`src/rtl/irq_capture8b.sv`:
```
// rtl/irq_capture8b.sv - synchronizing edge-capture front end for an 8-bit priority encoder
module irq_capture8b #(
  parameter int SYNC_STAGES = 2
) (
  input  logic       clk,
  input  logic       rst_n,
  input  logic [7:0] irq_in,
  input  logic       mask_wr,
  input  logic [7:0] mask_in,
  input  logic       ack,
  input  logic [7:0] ack_onehot,
  input  logic       lost_clr,
  output logic [7:0] data_out,
  output logic       any_pending,
  output logic [7:0] lost
);

  logic [SYNC_STAGES-1:0][7:0] sync_q;
  logic [7:0] hist_q;
  logic [7:0] pending_q;
  logic [7:0] lost_q;
  logic [7:0] mask_q;

  logic [7:0] irq_edge;
  logic [7:0] ack_clr;
  logic [7:0] pending_d;
  logic [7:0] lost_d;

  assign irq_edge  = sync_q[SYNC_STAGES-1] & ~hist_q;
  assign ack_clr   = ack ? ack_onehot : 8'h00;
  // A fresh edge overrides a same-cycle ack, so it is OR-ed in after the clear.
  assign pending_d = (pending_q & ~ack_clr) | irq_edge;
  assign lost_d    = (lost_clr ? 8'h00 : lost_q) | (irq_edge & pending_q & ~ack_clr);

  always_ff @(posedge clk or negedge rst_n) begin
    if (!rst_n) begin
      sync_q    <= '0;
      hist_q    <= 8'h00;
      pending_q <= 8'h00;
      lost_q    <= 8'h00;
      mask_q    <= 8'hFF;
    end else begin
      sync_q    <= {sync_q[SYNC_STAGES-2:0], irq_in};
      hist_q    <= sync_q[SYNC_STAGES-1];
      pending_q <= pending_d;
      lost_q    <= lost_d;
      if (mask_wr) begin
        mask_q <= mask_in;
      end
    end
  end

  // Outputs come from registers only; nothing combinational from irq_in, ack or mask_in.
  assign data_out    = pending_q & mask_q;
  assign any_pending = |data_out;
  assign lost        = lost_q;

endmodule

```
`config.mk`:
```
export PLATFORM = ihp-sg13g2
export DESIGN_NAME = irq_capture8b
export DESIGN_NICKNAME = d
export VERILOG_FILES = /design/src/rtl/irq_capture8b.sv
export SDC_FILE = /design/constraint.sdc
export NUM_CORES = 1
export LEC_CHECK = 0
export CORE_AREA = 20 20 94 97
export CTS_BUF_LIST = sg13g2_buf_4 sg13g2_buf_8 sg13g2_buf_16
export CTS_CLUSTER_DIAMETER = 50
export DETAILED_ROUTE_END_ITERATION = 6
export DIE_AREA = 0 0 114 117
export DONT_BUFFER_PORTS = 1
export GPL_ROUTABILITY_DRIVEN = 0
export GPL_TIMING_DRIVEN = 0
export PLACE_DENSITY = 0.77
export SYNTH_ARGS = -nofsm -noshare
export SYNTH_HDL_FRONTEND = slang
export SYNTH_SLANG_ARGS = --single-unit
```
`constraint.sdc`:
```
create_clock -name clk -period 0.8 [get_ports clk]
set_input_delay 0.04 -clock clk [delete_from_list [all_inputs] [get_ports clk]]
set_output_delay 0.04 -clock clk [all_outputs]
set_load 0.03 [all_outputs]
```
==> impl_metrics.json, run 1 <==
{
  "status": "finished with violations",
  "violations": "negative hold slack, negative setup slack",
  "clock-sinks": 48,
  "cp_data_required_time_ns": 0.76,
  "drtIter0Drc": 51,
  "cts_root_buf": "buf_4",
  "die_x_microns": 114,
  "cts_tree": "built",
  "wirelength_microns": 4740,
  "antenna_cells": 0,
  "rrSetupSlack_ns": 0.22,
  "dpl.hpwl_microns": 3330,
  "fin_ws_ns": -0.120,
  "ys_top_cells_by_area": "dfrbpq_1 (78%), nand2_1 (6.0%), nand2b_1 (4.8%)",
  "crit_fanout": 2,
  "layout_min_cycle_time_ns": 0.920,
  "grt_pass1_vias": 1043,
  "synth_top_flop_cell": "dfrbpq_1",
  "routedWlPerCell_microns": 28.7,
  "yosys.area.top_type_share_pct": 77.7,
  "vias_per_cell": 6.04,
  "nWellTaps": 0,
  "cts_made_buffers": 9,
  "holdWs_ns": -0.0830,
  "synth.most_common_cell": "dfrbpq_1",
  "vias": 996,
  "setup_viol": 2,
  "synth_seq_cells": 48,
  "final_nets": 196,
  "seqCellArea_sq_um": 2360,
  "syn_area_sq_um": 3020,
  "syn2layout_area_growth_pct": 20.8,
  "ys_types": 10,
  "first_pass_iters": 4,
  "track_usage_pct": 5.08,
  "clk_pin_slew_ns": 0.05,
  "clockBufferDepth": 2,
  "syn_nets": 153,
  "multi_input_comb_area_sq_um": 679,
  "critPathArrivalTime_ns": 0.88,
  "slew_headroom_pct": 92.2,
  "rows": 19,
  "htree_levels": 3,
  "start_util_pct": 57.3,
  "pin_count": 46,
  "drv_slew": 0,
  "io_buffers": 0,
  "end_kind": "primary output",
  "cap_violations": 0,
  "hold_viol": 48,
  "p_leak_nw": 131,
  "drv_fanout": 0,
  "fin_total_pwr_mw": 4.65,
  "synth_top_cell_by_area": "dfrbpq_1",
  "fin_skew_ns": 0.00439,
  "rsz0062_at_grt": "yes",
  "fp.dieH_microns": 117,
  "syn_avg_cell_area_sq_um": 24.4,
  "syn_inst": 124,
  "synth-seq-area-share_pct": 77.7,
  "peakVddDrop_v": 0.00526,
  "powerDensity_nw_per_um2": 1270,
  "grt_max_degree": 49,
  "antenna_left": 0,
  "rr_worst_depth": 3,
  "start_kind": "register",
  "worstSkewPairLatency_ns": 0.22,
  "post-route-period-util_pct": 115,
  "final_layout_size_suffix_gt1_share_pct": 14.5,
  "synth_warnings": 1,
  "drc": 0,
  "r2r_end": "lost[5]",
  "min_path_type": "primary input to async pin",
  "synth.top_cells.by_count": "dfrbpq_1 (48), nand2_1 (25), nand2b_1 (16)",
  "dpl_worst_slack_ns": -0.0273,
  "core_sq_um": 5270,
  "grt_antenna_before_repair": 0,
  "reg2reg_from": "pending_q[5]",
  "gr-total-overflow": 0,
  "fmax_mhz": 1090,
  "tightest_slew_ns": 0.196,
  "dieArea_sq_um": 13300,
  "fillCellCount": 215,
  "crit_type": "register to primary output",
  "grt_pass1_wl_microns": 7030
}
metrics by stage:
stage,setup TNS (ns),utilization (%),cell area [sq um],cells
after global placement,0,57.3,3020,124
after global routing,-0.230,69.2,3650,165
final,-0.127,69.2,3650,165
after floorplan,0,-,3020,124
after detailed placement,-0.0273,57.5,3030,125
after CTS,-0.132,69.0,3640,164
layer usage:
layer	wire, microns	global-route usage (%)
Metal2	2710	13.4
Metal3	1980	7.55
Metal4	43	0
Metal5	0	0
worst max-delay path, cell delays in order, from the launching register on:
cell	delay (ns)
dfrbpq_2	0.19
nor2b_2	0.13
nor4_2	0.19
nand2_2	0.15
logic make-up (layout without fill, tap and decap cells):
logic type             after synthesis  after routing  synth area share (%)
AND/OR/NAND/NOR                     59             59                  17.2
flip-flops                          48             48                  77.7
AO/OA/AOI/OAI                       16             16                  4.80
buffers and inverters                1             42                 0.300
report_power, final:
group	switching, mW	internal (mW)
sequential	0.0930	3.37
combinational	0.147	0.166
clock	0.463	0.413
what timing repair did:
item / CTS / global route
setup buffers: 3 / 1
pin swaps: 3 / 3
setup endpoints to repair: 1 / 2
hold buffers: 27 / 1
hold endpoints to repair: 80 / 54
gates resized for setup: 5 / 2
cloned: 0 / 0
how the worst max path moves through the flow:
stage / cells after the start / endpoint / startpoint / slack (ns)
detailed placement: 3 / any_pending / pending_q[1] / -0.03
CTS: 3 / any_pending / pending_q[7] / -0.13
global placement: 3 / any_pending / pending_q[1] / 0.008
global route: 3 / any_pending / pending_q[7] / -0.18
finish: 3 / any_pending / pending_q[7] / -0.12
floorplan: 3 / any_pending / pending_q[1] / 0.08
flip-flops by register name, indices dropped and copies added (netlist names):
| register | cells |
|---|---|
| hist_q | 8 |
| pending_q | 8 |
| mask_q | 8 |
| lost | 8 |
| sync_q | 16 |
cells in the final DEF (no fill, tap or decap):
cell,n
dfrbpq_1,45
dlygate4sd3_1,27
nand2_1,24
nand2b_1,16
buf_4,9
nor2b_2,8
o21ai_1,8
nor2_1,8
a21oi_1,8
buf_1,5
dfrbpq_2,3
nor4_2,2
nand2_2,1
buf_2,1
final cells by class:
type	instances	area share, %
multi-input cells	75	18.6
flip-flops and latches	48	64.5
repair buffers	32	13.1
clock buffers	9	3.58
plain buffers	1	0.248
Note: power is estimated with default switching activity, not from simulation.
==> run 2: changes to the inputs <==
--- a/config.mk
+++ b/config.mk
@@ -5,12 +5,12 @@
 export SDC_FILE = /design/constraint.sdc
 export NUM_CORES = 1
 export LEC_CHECK = 0
-export CORE_AREA = 20 20 94 97
+export BUFFER_PORTS_ARGS = -buffer_cell sg13g2_buf_1
+export CORE_AREA = 20 20 99 102
 export CTS_BUF_LIST = sg13g2_buf_4 sg13g2_buf_8 sg13g2_buf_16
 export CTS_CLUSTER_DIAMETER = 50
 export DETAILED_ROUTE_END_ITERATION = 6
-export DIE_AREA = 0 0 114 117
-export DONT_BUFFER_PORTS = 1
+export DIE_AREA = 0 0 119 122
 export GPL_ROUTABILITY_DRIVEN = 0
 export GPL_TIMING_DRIVEN = 0
 export PLACE_DENSITY = 0.77
==> run 2 against run 1 <==
Net effect:
- the run ends with negative setup slack unresolved
- non-clock buffer count rose by 42
- via count rose by 16%
- utilization fell by 3.8 points
- setup slack improved by 0.026 ns
- critical endpoint unchanged
==> impl_metrics.json, run 2 (synthesis gave the netlist of run 1 again) <==
{
  "critPathArrivalTime_ns": 0.85,
  "cp-endpoint": "any_pending",
  "syn2layout_area_growth_pct": 28.9,
  "final_common_cell": "buf_1",
  "regMostFlops": "sync_q",
  "layout_min_cycle_time_ns": 0.894,
  "rsz0062_at_grt": "yes",
  "clock-sinks": 48,
  "peakVddDrop_v": 0.00567,
  "first_pass_iters": 4,
  "dpl.hpwl_microns": 4010,
  "io_buffers": 45,
  "cp_data_required_time_ns": 0.76,
  "grt_pass1_wl_microns": 8110,
  "die_x_microns": 119,
  "dpl_worst_slack_ns": 0.0715,
  "drv_fanout": 0,
  "dieArea_sq_um": 14500,
  "cap_violations": 0,
  "cp_num_buf_inv": 1,
  "post-route-period-util_pct": 112,
  "drc": 0,
  "rrSetupSlack_ns": 0.23,
  "htree_levels": 3,
  "drv_slew": 0,
  "vias_per_cell": 5.59,
  "track_usage_pct": 5.35,
  "hold_viol": 0,
  "cts_tree": "built",
  "cp_slowest_cell": "dfrbpq_2",
  "rows": 20,
  "rr_worst_depth": 3,
  "startpoint": "pending_q[4]",
  "violations": "negative setup slack",
  "fp.dieH_microns": 122,
  "antenna_left": 0,
  "nWellTaps": 0,
  "fin_ws_ns": -0.0941,
  "clockBufferDepth": 2,
  "cts_made_buffers": 9,
  "end_kind": "primary output",
  "grt_max_degree": 9,
  "drtIter0Drc": 43,
  "clk_pin_slew_ns": 0.04,
  "routedWlPerCell_microns": 25.6,
  "mostFrequentLayoutCells": "buf_1 (51), dfrbpq_1 (47), nand2_1 (24), nand2b_1 (16), dlygate4sd3_1 (16)",
  "antenna_cells": 0,
  "setup_viol": 1,
  "cpLargestDelayFamily": "simple AND/OR/NAND/NOR gates",
  "slew_headroom_pct": 91.0,
  "core_sq_um": 5950,
  "start_kind": "register",
  "max_stage_delay_ns": 0.19,
  "fmax_mhz": 1120,
  "fin_setup_tns_ns": -0.0941,
  "cp_num_cells": 4,
  "fin_total_pwr_mw": 4.74,
  "worstSkewPairLatency_ns": 0.22,
  "reg2reg_from": "pending_q[7]",
  "wirelength_microns": 5290,
  "final_nets": 238,
  "crit_fanout": 2,
  "grt_antenna_before_repair": 0,
  "min_path_type": "primary input to register",
  "r2r_end": "lost[7]",
  "vias": 1157,
  "status": "finished with violations",
  "hold_depth": 4,
  "fin_skew_ns": 0.00222,
  "pin_count": 46,
  "tightest_slew_ns": 0.227,
  "p_leak_nw": 159,
  "powerDensity_nw_per_um2": 1220,
  "path_cells": "nor2b_2 -> nor4_2 -> nand2_2 -> buf_8",
  "crit_type": "register to primary output",
  "cts_root_buf": "buf_4",
  "grt_pass1_vias": 1201,
  "largest_reg_flops": 16,
  "start_util_pct": 50.8,
  "fillCellCount": 268,
  "gr-total-overflow": 0,
  "final_layout_size_suffix_gt1_share_pct": 13.5
}
-- run 2: area by class of cell --
cell class,count,area (sq um),share of cell area (%)
sequential,48,2350,60.4
buffer,1,9.07,0.233
timing repair buffer,74,729,18.7
multi-input combinational,75,675,17.3
clock buffer,9,131,3.35
-- run 2: timing repair --
action | CTS | global route
setup buffers | 2 | 2
hold buffers | 16 | 0
hold endpoints to repair | 16 | 0
pin swaps | 3 | 1
setup endpoints to repair | 1 | 8
resized for setup | 4 | 11
-- run 2: worst min path at each step --
stage,startpoint,end,slack [ns]
global route,ack_onehot[6],pending_q[6],0.02
detailed placement,irq_in[5],sync_q[5],0.12
CTS,ack_onehot[6],pending_q[6],0.03
global placement,irq_in[1],sync_q[1],0.12
finish,ack_onehot[6],pending_q[6],0.04
floorplan,irq_in[0],sync_q[0],0.07
-- run 2: layer usage --
| metal | GRT usage, % | wire (microns) | vias up |
|---|---|---|---|
| Metal5 | 0 | 0 | - |
| Metal4 | 0 | 58 | 0 |
| Metal3 | 7.67 | 2230 | 11 |
| Metal2 | 14.8 | 3010 | 534 |
| Metal1 | - | - | 612 |
-- run 2: power by group --
group	switching (mW)	total (mW)	internal, mW
clock	0.462	0.875	0.413
sequential	0.0499	3.42	3.37
combinational	0.244	0.452	0.209
-- run 2: through the flow --
| stage | hold slack, ns | utilization [%] | area, sq um | instances |
|---|---|---|---|---|
| 4_1_cts | 0.0275 | 64.6 | 3840 | 205 |
| 6_report | 0.0354 | 65.5 | 3900 | 207 |
| 3_3_place_gp | 0.124 | 56.3 | 3350 | 169 |
| 5_1_grt | 0.0187 | 65.5 | 3900 | 207 |
| 3_5_place_dp | 0.124 | 57.4 | 3420 | 178 |
| 2_1_floorplan | 0.0722 | - | 3020 | 124 |
-- run 2: worst reg2reg max path: stages, from the launching register on --
cell and delay (ns):
dfrbpq_1 0.18, buf_1 0.07, nand2_1 0.07, o21ai_1 0.11
==> run 3: changes to the inputs <==
==> config.mk (replaced) <==
export PLATFORM = ihp-sg13g2
export DESIGN_NAME = irq_capture8b
export DESIGN_NICKNAME = d
export VERILOG_FILES = /design/src/rtl/irq_capture8b.sv
export SDC_FILE = /design/constraint.sdc
export NUM_CORES = 1
export LEC_CHECK = 0
export CORE_AREA = 20 20 94 97
export CTS_BUF_LIST = sg13g2_buf_4 sg13g2_buf_8 sg13g2_buf_16
export CTS_CLUSTER_DIAMETER = 50
export DETAILED_ROUTE_END_ITERATION = 6
export DIE_AREA = 0 0 114 117
export DONT_BUFFER_PORTS = 1
export GPL_ROUTABILITY_DRIVEN = 0
export GPL_TIMING_DRIVEN = 0
export PLACE_DENSITY = 0.77
export SETUP_SLACK_MARGIN = 0.02
export SYNTH_ARGS = -nofsm -noshare
export SYNTH_HDL_FRONTEND = slang
export SYNTH_SLANG_ARGS = --single-unit
==> run 3 against run 2 <==
Net effect:
- clock-buffer cell count unchanged
- via count down 14%
- the run ends with negative hold slack, negative setup slack unresolved
- register-to-register slack about the same
- largest cell class unchanged
- utilization up 3.8 points
- maximum frequency down 2.7%
==> impl_metrics.json, run 3 (synthesis gave the netlist of run 1 again) <==
{
  "fp.dieH_microns": 117,
  "rrSetupSlack_ns": 0.22,
  "cts_made_buffers": 9,
  "holdWs_ns": -0.0833,
  "powerDensity_nw_per_um2": 1270,
  "drv_fanout": 0,
  "post-route-period-util_pct": 115,
  "violations": "negative hold slack, negative setup slack",
  "p_switching_mw": 0.703,
  "vias": 992,
  "regMostFlops": "sync_q",
  "fmax_mhz": 1090,
  "dpl.hpwl_microns": 3330,
  "die_x_microns": 114,
  "fin_util_pct": 69.2,
  "grt_antenna_before_repair": 0,
  "layout_min_cycle_time_ns": 0.919,
  "p_seq_share_pct": 74.4,
  "fin_ws_ns": -0.119,
  "critPathArrivalTime_ns": 0.88,
  "fin_skew_ns": 0.00456,
  "pin_count": 46,
  "fillCellCount": 215,
  "startpoint": "pending_q[7]",
  "slew_headroom_pct": 92.2,
  "p_comb_share_pct": 6.7,
  "first_pass_iters": 4,
  "p_int_mw": 3.95,
  "reg2reg_from": "pending_q[5]",
  "track_usage_pct": 5.09,
  "cts_root_buf": "buf_4",
  "mostFrequentLayoutCells": "dfrbpq_1 (46), dlygate4sd3_1 (27), nand2_1 (24), nand2b_1 (16), buf_4 (9)",
  "antenna_cells": 0,
  "final_area_sq_um": 3650,
  "cp-endpoint": "any_pending",
  "tightest_slew_ns": 0.196,
  "cp_data_required_time_ns": 0.76,
  "start_kind": "register",
  "setup_viol": 1,
  "start_util_pct": 57.3,
  "fin_setup_tns_ns": -0.119,
  "crit_type": "register to primary output",
  "clock-sinks": 48,
  "grt_pass1_vias": 1041,
  "use_metal2_pct": 13.4,
  "end_kind": "primary output",
  "clockBufferDepth": 2,
  "antenna_left": 0,
  "final_nets": 196,
  "syn2layout_area_growth_pct": 20.8,
  "crit_fanout": 2,
  "peakVddDrop_v": 0.00526,
  "gr-usage-metal3_pct": 7.55,
  "drv_slew": 0,
  "routedWlPerCell_microns": 28.9,
  "core_sq_um": 5270,
  "clk_pin_slew_ns": 0.05,
  "vias_per_cell": 6.01,
  "grt_use_metal4_pct": 0,
  "gr-total-overflow": 0,
  "drc": 0,
  "rows": 19,
  "nWellTaps": 0,
  "worstSkewPairLatency_ns": 0.22,
  "htree_levels": 3,
  "placed_area_sq_um": 3030,
  "wirelength_microns": 4760,
  "hold_viol": 48,
  "grt_max_degree": 49,
  "dieArea_sq_um": 13300,
  "status": "finished with violations",
  "grt_pass1_wl_microns": 7010,
  "r2r_end": "lost[5]",
  "drtIter0Drc": 43,
  "io_buffers": 0,
  "p_leak_nw": 131,
  "largest_reg_flops": 16,
  "cap_violations": 0,
  "min_path_type": "primary input to async pin",
  "pwr-share-clk_pct": 18.8,
  "rr_worst_depth": 3,
  "cts_tree": "built",
  "rsz0062_at_grt": "yes",
  "final_layout_size_suffix_gt1_share_pct": 14.5,
  "holdBufCountCts": 27,
  "swShare_pct": 15.1,
  "gr-max-usage-layer": "Metal2",
  "final_common_cell": "dfrbpq_1"
}
run 3: routing by layer:
metal / up-vias / wire length (microns) / part of all wire [%]
Metal5: - / 0 / 0
Metal1: 522 / - / -
Metal4: 0 / 49 / 1.0
Metal3: 14 / 1990 / 42
Metal2: 456 / 2730 / 57
run 3: repair_timing:
action,4_1_cts,5_1_grt
setup endpoints to repair,4,4
endpoints found under the hold margin,80,48
gates resized for setup,5,2
setup buffers,3,1
pin swaps,3,3
run 3: critical path, stage by stage (launching register included):
cell and delay [ns]:
dfrbpq_2 0.19, nor2b_2 0.13, nor4_2 0.19, nand2_2 0.15
run 3: worst min path at each step:
stage               slack (ns)      start        end
global route              -0.1      rst_n  sync_q[6]
finish                   -0.08      rst_n  hist_q[2]
detailed placement        0.07  irq_in[1]  sync_q[1]
floorplan                 0.07  irq_in[0]  sync_q[0]
CTS                      -0.08      rst_n  sync_q[7]
global placement          0.07  irq_in[1]  sync_q[1]
run 3: stage by stage:
step	hold slack, ns	total power, mW	setup WS [ns]	std cells
final	-0.0833	4.65	-0.119	165
after global placement	0.0724	3.68	0.00834	124
after floorplan	0.0722	3.64	0.0796	124
after global routing	-0.0976	4.79	-0.179	165
after detailed placement	0.0724	3.70	-0.0273	125
after CTS	-0.0780	4.68	-0.132	164
run 3: final cells by class:
cell class | count | area (sq um) | area share, %
clock buffer | 9 | 131 | 3.58
buffer | 1 | 9.07 | 0.248
timing repair buffer | 32 | 479 | 13.1
multi-input combinational | 75 | 679 | 18.6
sequential | 48 | 2360 | 64.5
run 3: power by group through the flow:
stage	combinational, mW	clock, mW	sequential, mW
finish	0.314	0.877	3.46
global route	0.336	0.983	3.47
CTS	0.309	0.902	3.46
detailed placement	0.204	0	3.50
global placement	0.192	0	3.49
floorplan	0.172	0	3.47
